## src/rtl/valid_position_tracker.sv

```systemverilog
// valid_position_tracker
// Receives the delayed pixel-valid stream at the end of the descriptor pipeline.
// Each valid pixel gets a raster (x,y) position, an interior flag (its patch
// fits inside the image), end-of-line / end-of-frame marks and a frame count.
// Outputs are registered and describe the counters before they advance.
//
//   state | meaning
//   IDLE  | waiting for the first pixel (0,0) of a frame
//   RUN   | inside a frame, until pixel (W-1,H-1) is taken
module valid_position_tracker #(
  parameter int W      = 640,
  parameter int H      = 480,
  parameter int BX     = 10,
  parameter int BY     = 9,
  parameter int BORDER = 15
) (
  input  logic          clk,
  input  logic          rst_n,
  input  logic          clr,
  input  logic          val_in,
  output logic          val_out,
  output logic [BX-1:0] x_out,
  output logic [BY-1:0] y_out,
  output logic          inner_out,
  output logic          eol_out,
  output logic          eof_out,
  output logic          busy_out,
  output logic [7:0]    frm_cnt
);

  typedef enum logic {IDLE = 1'b0, RUN = 1'b1} state_e;

  localparam logic [BX-1:0] X_LAST = BX'(W - 1);
  localparam logic [BY-1:0] Y_LAST = BY'(H - 1);
  localparam logic [BX-1:0] X_LO   = BX'(BORDER);
  localparam logic [BX-1:0] X_HI   = BX'(W - 1 - BORDER);
  localparam logic [BY-1:0] Y_LO   = BY'(BORDER);
  localparam logic [BY-1:0] Y_HI   = BY'(H - 1 - BORDER);

  state_e        state_q, state_d;
  logic [BX-1:0] x_q, x_d;
  logic [BY-1:0] y_q, y_d;
  logic [7:0]    frm_q, frm_d;
  logic          val_q, val_d;
  logic [BX-1:0] xo_q, xo_d;
  logic [BY-1:0] yo_q, yo_d;
  logic          inner_q, inner_d;
  logic          eol_q, eol_d;
  logic          eof_q, eof_d;

  logic take;
  logic last_x;
  logic last_y;
  logic inner_now;

  // clr wins over val_in, so a pixel arriving with clr is never counted
  assign take      = val_in && !clr;
  assign last_x    = (x_q == X_LAST);
  assign last_y    = (y_q == Y_LAST);
  assign inner_now = (x_q >= X_LO) && (x_q <= X_HI) && (y_q >= Y_LO) && (y_q <= Y_HI);

  // next-state: frame FSM, raster counters, frame counter and output flags
  always_comb begin
    state_d = state_q;
    x_d     = x_q;
    y_d     = y_q;
    frm_d   = frm_q;
    val_d   = take;
    xo_d    = xo_q;
    yo_d    = yo_q;
    inner_d = 1'b0;
    eol_d   = 1'b0;
    eof_d   = 1'b0;

    if (clr) begin
      state_d = IDLE;
      x_d     = '0;
      y_d     = '0;
    end else if (val_in) begin
      xo_d    = x_q;
      yo_d    = y_q;
      inner_d = inner_now;
      eol_d   = last_x;
      eof_d   = last_x && last_y;

      case (state_q)
        IDLE:    state_d = RUN;
        RUN:     state_d = RUN;
        default: state_d = IDLE;
      endcase

      if (last_x) begin
        x_d = '0;
        if (last_y) begin
          y_d     = '0;
          frm_d   = frm_q + 8'd1;
          state_d = IDLE;
        end else begin
          y_d = y_q + BY'(1);
        end
      end else begin
        x_d = x_q + BX'(1);
      end
    end
  end

  // state and output registers
  always_ff @(posedge clk or negedge rst_n) begin
    if (!rst_n) begin
      state_q <= IDLE;
      x_q     <= '0;
      y_q     <= '0;
      frm_q   <= '0;
      val_q   <= 1'b0;
      xo_q    <= '0;
      yo_q    <= '0;
      inner_q <= 1'b0;
      eol_q   <= 1'b0;
      eof_q   <= 1'b0;
    end else begin
      state_q <= state_d;
      x_q     <= x_d;
      y_q     <= y_d;
      frm_q   <= frm_d;
      val_q   <= val_d;
      xo_q    <= xo_d;
      yo_q    <= yo_d;
      inner_q <= inner_d;
      eol_q   <= eol_d;
      eof_q   <= eof_d;
    end
  end

  assign val_out   = val_q;
  assign x_out     = xo_q;
  assign y_out     = yo_q;
  assign inner_out = inner_q;
  assign eol_out   = eol_q;
  assign eof_out   = eof_q;
  assign busy_out  = (state_q == RUN);
  assign frm_cnt   = frm_q;

endmodule

```

## config.mk

```make
export PLATFORM = ihp-sg13g2
export DESIGN_NAME = valid_position_tracker
export DESIGN_NICKNAME = d
export VERILOG_FILES = /design/src/rtl/valid_position_tracker.sv
export SDC_FILE = /design/constraint.sdc
export NUM_CORES = 1
export LEC_CHECK = 0
export BUFFER_PORTS_ARGS = -buffer_cell sg13g2_buf_2
export CORE_ASPECT_RATIO = 0.75
export CORE_UTILIZATION = 58
export CTS_BUF_LIST = sg13g2_buf_2 sg13g2_buf_4 sg13g2_buf_8
export CTS_CLUSTER_DIAMETER = 200
export DETAILED_ROUTE_END_ITERATION = 7
export PLACE_DENSITY = 0.83
export SYNTH_ARGS = -nofsm -noshare
export SYNTH_HDL_FRONTEND = slang
export SYNTH_SLANG_ARGS = --single-unit
```

## constraint.sdc

```tcl
create_clock -name clk -period 1.6 [get_ports clk]
set_clock_uncertainty 0.1 [all_clocks]
set_input_delay 0 -clock clk [delete_from_list [all_inputs] [get_ports clk]]
set_output_delay 0 -clock clk [all_outputs]
set_load 0.02 [all_outputs]
```

# Word-level counts from Yosys, hierarchy flattened
# Index checks and enable logic that the tools add are counted.
totals:
  word_cells: 48
  regBits: 51
  out_inout_bits: 32
  inputBits: 4
classes:
  n_reduce_logical: 11
  bitwise: 1
  order_cmp: 4
  mux: 17
  eq_ne: 2
  add_sub_neg: 3
op_table:
  columns: ["cell", "count"]
  rows:
  - ["$mux W9", 4]
  - ["$mux W10", 3]
  - ["$add A10 B1 Y10 const B", 1]
  - ["$eq A10 B10 Y1 const B", 1]
  - ["$ge A10 B4 Y1 const B", 1]
  - ["$le A10 B10 Y1 const B", 1]
  - ["$mux W1", 10]
  - ["$add A9 B1 Y9 const B", 1]
  - ["$eq A9 B9 Y1 const B", 1]
  - ["$ge A9 B4 Y1 const B", 1]
  - ["$le A9 B9 Y1 const B", 1]
  - ["$add A8 B1 Y8 const B", 1]
  - ["$logic_and A1 B1 Y1", 5]
  - ["$reduce_and A2 Y1", 2]
  - ["$reduce_and A4 Y1", 1]
  - ["$reduce_bool A2 Y1", 2]
  - ["$logic_not A1 Y1", 1]
  - ["$not A1 Y1", 1]

# Depth between registers and ports, before layout
# Gate-level depths: netlist (run 1).
logic_depth:
  ltp_word: 6
  mapped_depth: 7
  ltp_nobuf: 5

# Least setup slack after synthesis (run 1)
# No wires, ideal clock.
synth_timing:
  kind: "reg2reg"
  start: "reg x_q[4]"
  end: "reg frm_q[3] (netlist: frm_cnt[3])"
  path_stages_with_launch: 7
  path_slack_ns: 0.231
  synth_period_minus_slack_ns: 1.369
  t_required_ns: 1.375
  arrival_time_ns: 1.144
  path_buffers: 1
  cell_sequence: "dfrbpq_1 -> nand3_1 -> or4_1 -> buf_4 -> nor4_2 -> nand4_1 -> xnor2_1"
synth_between:
  elab_chain_cells: 2
synth_lines:
  columns: ["element", "line_no", "text"]
  rows:
  - ["from (decl)", "41", "logic [BX-1:0] x_q, x_d;"]
  - ["from (signal assigned)", "111", "x_q <= '0;"]
  - ["from (signal assigned)", "122", "x_q <= x_d;"]
  - ["$eq A10 B10 Y1", "58", "assign last_x = (x_q == X_LAST);"]
  - ["$reduce_and A4 Y1 (no source line)", null, null]
  - ["to (signal assigned)", "124", "frm_q <= frm_d;"]
  - ["to (decl)", "43", "logic [7:0] frm_q, frm_d;"]
# No other way between the ends.
# A chain may end at the register's enable or synchronous reset.

# Worst setup path after layout (run 1)
# Same ends and word-level chain as after synthesis.

==> results of run 1 <==
## power by group
part,internal (W),total (W),switching (W)
sequential,0.00174,0.00175,0.0000100
clock,0.000217,0.000492,0.000275
combinational,0.0000334,0.0000823,0.0000488
## kinds of logic after synthesis
group / Yosys count / share of synthesized area, %
AOI/OAI and AO/OA: 22 / 4.85
buffers and inverters: 17 / 3.81
muxes: 16 / 6.97
xor gates and xnor gates: 20 / 6.93
and+or+nand+nor: 80 / 17.8
DFF: 51 / 59.6
## sequential cells by signal, summed over array words and instances (netlist names)
signal     flops
x_out         10
x_q           10
y_out          9
y_q            9
frm_cnt        8
busy_out       1
eof_out        1
eol_out        1
inner_out      1
val_out        1
## metrics by stage
step | setup WS (ns) | hold slack (ns) | total power (W) | util [%]
floorplan | 0.231 | -0.00299 | 0.00181 | -
global placement | 0.160 | 0.137 | 0.00185 | 65.0
detailed placement | 0.101 | 0.141 | 0.00185 | 65.0
CTS | 0.0793 | 0.184 | 0.00233 | 68.0
global route | 0.00640 | 0.196 | 0.00239 | 68.2
finish | 0.118 | 0.186 | 0.00232 | 68.2
## worst paths after layout
check	slack [ns]	end	from	cells after the start
setup / recovery	0.12	frm_cnt[3]	x_q[4]	5
hold / removal	0.19	frm_cnt[7]	frm_cnt[7]	1
setup reg to reg	0.12	frm_cnt[3]	x_q[4]	5
hold reg to reg	0.19	frm_cnt[7]	frm_cnt[7]	1
max in group asynchronous	0.62	x_out[9]	rst_n	4
min in group asynchronous	0.27	y_q[5]	rst_n	2
## layout make-up
type,count,area share (%)
Sequential cell,51,52.4
Multi-Input combinational cell,138,32.1
Timing Repair Buffer,62,11.4
Clock buffer,9,2.74
Inverter,7,0.798
Clock inverter,5,0.570
## layout by cell type, fill, tap and decap left out, types with 10 or more instances in the layout
cell	instances
buf_1	22
buf_2	37
dfrbpq_1	51
inv_1	12
mux2_1	15
nand2_1	17
nand4_1	10
nor2_1	17
o21ai_1	12
xnor2_1	11
## per-layer routing
layer	vias up	part of all wire (%)	GRT usage (%)
Metal5	-	0.015	0
Metal4	2	3.1	0
Metal3	39	48	11.6
Metal2	771	49	16.2
Metal1	888	-	-
## what timing repair did
item                                   4_1_cts  5_1_grt
endpoints found under the hold margin       12        0
hold buffers                                 3        0
setup endpoints to repair                    0        7
setup buffers                                0        2
==> run_results.csv, run 1 <==
group,metric,value,unit
status,outcome,"completed",
setup_path,worstSetupPathType,"flop to flop",
route,postRouteAntennaNets,0,
route,drt_iter0_drc,135,
timing,fanout_violations,0,
timing,drv_slew,0,
global_route,grt_max_degree,9,
min_path,hp-class,"flop to flop",
floorplanning,dieArea,14500,um^2
cts,clk_pin_slew,0.05,ns
timing,rsz0062_at_grt,"no",
layout,fill_cells,329,
cts,cts_root_buffer,"buf_4",
synth,syn_area,4190,um^2
cts,cts_buffers,9,
layout,multi_input_area,1530,um^2
route,wl_metal2,3290,um
synth,syn_nets,210,
placement,place_congestion,0.478,
route,wl_per_cell,24.8,um
synth,yosysTopAreaCell,"dfrbpq_1",
timing,maxSlewHeadroom,88.4,%
layout,syn_to_final_growth,13.9,%
cts,worstSkewPairLatency,0.24,ns
synth,yosysMostFrequentCell,"dfrbpq_1",
timing,final-setup-viol-count,0,
route,drtPass1Iterations,4,
layout,final_area,4770,um^2
floorplanning,num_io_pins,36,
layout,drive_gt1_share,18.0,%
setup_path,cp_slowest_cell,"nor4_2",
setup_path,critPathRequiredTime,1.63,ns
setup_path,path_delay_family,"simple AND/OR/NAND/NOR gates",
power,power.density,486,nW/um^2
timing,max_freq,0.675,GHz
route,routed_via_density,6.25,
timing,min_period_over_period,92.6,%
route,wl_metal4,211,um
timing,period_needed,1.48,ns
route,vias,1700,
cts,cts_resized,0,
floorplanning,tapcell.inserted,0,
route,routed_wl,6740,um
timing,tightest_slew,0.291,ns
setup_path,arrival,1.51,ns
layout,seqCellArea,2500,um^2
setup_path,worstPathMaxFanout,8,
floorplanning,row_count,19,
floorplanning,core_area,7000,um^2
synth,synthTopCellsByArea,"dfrbpq_1, mux2_1, xnor2_1, xor2_1, nand2_1",
floorplanning,die_w,133,um
global_route,grtUsageTotal,6.83,%
global_route,gr-total-overflow,0,
floorplanning,die_h,109,um
synth,yosysSeqAreaShare,59.6,%
layout,nNetsFinal,273,
global_route,grt_pass1_vias,1829,
global_route,antenna_found_initial,0,
setup_path,path_buf_inv,0,
layout,final_cells,272,
synth,yosysUniqueCellTypes,28,
setup_path,worstPathCellList,"nand3_1, or4_1, nor4_2, nand4_1, xnor2_1",
placement,port_buffers,35,
timing,hold_violations,0,
synth,netlist_instances,206,
cts,cts_tree,"done",
power,ir_worst_vdd,4280,uV
synth,synth-seq-cells,51,
layout,diodes,0,
synth,yosys-top-cells-count,"dfrbpq_1, nand2_1, nor2_1, mux2_1, o21ai_1",
synth,ys_warn_count,1,
placement,placed_cell_area,4550,um^2
global_route,grt_pass1_wl,11200,um
route,drcViolationCount,0,
setup_path,cp-end-kind,"flop",
floorplanning,initial_core_util,59.9,%
setup_path,critPathLaunchType,"flop",
placement,hpwl,4990,um
run,drv_cap,0,
setup_path,cpPeakStageDelay,0.31,ns
cts,htree_levels,3,
timing,setup_tns,0,ns
cts,cts_sinks,51,
power,p_leak,164,nW
placement,dp_cells,253,
synth,avgSynthCellArea,20.3,um^2
route,wl_metal3,3230,um
cts,cts_max_path_buffers,2,
synth,ys.flop_type,"dfrbpq_1",
synth,yosysTopAreaCellShare,59.6,%
No activity file was read; power rests on OpenSTA's default activity.
==> inputs of run 2 (changes only) <==
RECOVER_POWER = 25   (was default)
TNS_END_PERCENT = 30   (was default)
==> run_results.csv, run 2 (synthesis gave the netlist of run 1 again) <==
group,metric,value,unit
setup_path,critPathLaunchType,"flop",
route,top_layer_used,"Metal5",
route,drtPass1Iterations,4,
floorplanning,core_area,7000,um^2
min_path,hp-class,"flop to flop",
setup_path,arrival,1.51,ns
cts,cts_tree,"done",
layout,fill_cells,334,
floorplanning,dieArea,14500,um^2
placement,place_congestion,0.478,
timing,rsz0062_at_grt,"no",
floorplanning,die_h,109,um
layout,drive_gt1_share,8.46,%
power,pwr-share-seq,75.3,%
global_route,grtUsageTotal,6.83,%
cts,clk_pin_slew,0.05,ns
route,wl_metal4,257,um
run,drv_cap,0,
floorplanning,die_w,133,um
route,routed_via_density,6.29,
global_route,grt_pass1_vias,1829,
setup_path,cp-end-kind,"flop",
route,vias,1710,
route,wl_metal2,3240,um
route,drcViolationCount,0,
setup_path,worstPathMaxFanout,8,
timing,worst_slack,0.121,ns
cts,htree_levels,3,
cts,cts_max_path_buffers,2,
layout,utilization,67.5,%
timing,period_needed,1.48,ns
power,ir_worst_vdd,3100,uV
timing,drv_slew,0,
power,power.density,491,nW/um^2
timing,min_period_over_period,92.5,%
placement,hpwl,4990,um
cts,cts_root_buffer,"buf_4",
placement,pre_cts_slack,0.101,ns
cts,cts_resized,0,
power,p_leak,165,nW
route,wl_per_cell,24.6,um
setup_path,worstSetupPathType,"flop to flop",
power,p_sw_share,14.4,%
floorplanning,row_count,19,
cts,cts_buffers,9,
power,power_switching,0.000334,W
layout,diodes,0,
floorplanning,initial_core_util,59.9,%
layout,layout_common_cells,"dfrbpq_1, buf_1, nand2_1, nor2_1, mux2_1",
global_route,antenna_found_initial,0,
timing,final-setup-viol-count,0,
cts,cts_sinks,51,
global_route,gr-total-overflow,0,
timing,hold_violations,0,
timing,tightest_slew,0.292,ns
layout,syn_to_final_growth,12.7,%
timing,fanout_violations,0,
power,clkPwrFrac,21.3,%
power,p_comb_share,3.4,%
power,p_int,0.00198,W
setup_path,critPathRequiredTime,1.63,ns
route,wl_metal3,3200,um
timing,max_freq,0.676,GHz
layout,nNetsFinal,273,
layout,layout_commonest_cell,"dfrbpq_1",
cts,worstSkewPairLatency,0.24,ns
status,outcome,"completed",
route,routed_wl,6700,um
timing,setup_tns,0,ns
route,drt_iter0_drc,155,
timing,timing.hold.ws,0.185,ns
route,postRouteAntennaNets,0,
floorplanning,tapcell.inserted,0,
floorplanning,num_io_pins,36,
global_route,grt_max_degree,9,
placement,port_buffers,35,
timing,maxSlewHeadroom,88.4,%
global_route,grt_pass1_wl,11200,um
==> run 2: power by group through the flow <==
| stage | registers, W | clock network (W) | logic, W |
|---|---|---|---|
| after global placement | 0.00177 | 0 | 0.0000768 |
| after floorplan | 0.00178 | 0 | 0.0000320 |
| after global routing | 0.00174 | 0.000556 | 0.0000872 |
| after detailed placement | 0.00177 | 0 | 0.0000782 |
| final | 0.00175 | 0.000493 | 0.0000794 |
| after CTS | 0.00175 | 0.000504 | 0.0000832 |
==> run 2: timing repair <==
item,4_1_cts,5_1_grt
setup endpoints to repair,0,7
setup buffers,0,2
endpoints found under the hold margin,12,0
hold buffers,3,0
==> run 2: critical path: stages, from the launching register on <==
cell and delay, ns:
dfrbpq_1 0.24, nand3_1 0.12, or4_1 0.30, nor4_2 0.31, nand4_1 0.19, xnor2_1 0.11
==> run 2: per-stage QoR <==
step / instance area, um^2 / cells / power [W]
floorplan: 4190 / 206 / 0.00181
detailed placement: 4550 / 253 / 0.00185
finish: 4720 / 272 / 0.00232
global placement: 4550 / 253 / 0.00185
CTS: 4760 / 270 / 0.00233
global route: 4720 / 272 / 0.00239
==> run 2: worst paths after layout <==
path	startpoint	endpoint	slack [ns]	cells past startpoint
hold reg to reg	y_out[7]	y_out[7]	0.18	2
max in group asynchronous	rst_n	x_out[9]	0.56	4
hold / removal	y_out[7]	y_out[7]	0.18	2
setup reg to reg	x_q[4]	frm_cnt[3]	0.12	5
setup / recovery	x_q[4]	frm_cnt[3]	0.12	5
min in group asynchronous	rst_n	y_q[5]	0.34	2
==> run 2: area by class of cell <==
class                           instances  area (um^2)  share of cell area [%]
Multi-Input combinational cell        138         1530                    32.5
Clock inverter                          5         27.2                   0.576
Inverter                                7         38.1                   0.806
Clock buffer                            9          131                    2.76
Timing Repair Buffer                   62          497                    10.5
Sequential cell                        51         2500                    52.9
==> run 2: per-layer routing <==
metal	vias to the layer above	track usage (%)
Metal3	48	11.6
Metal4	2	0
Metal1	888	-
Metal2	772	16.2
Metal5	-	0
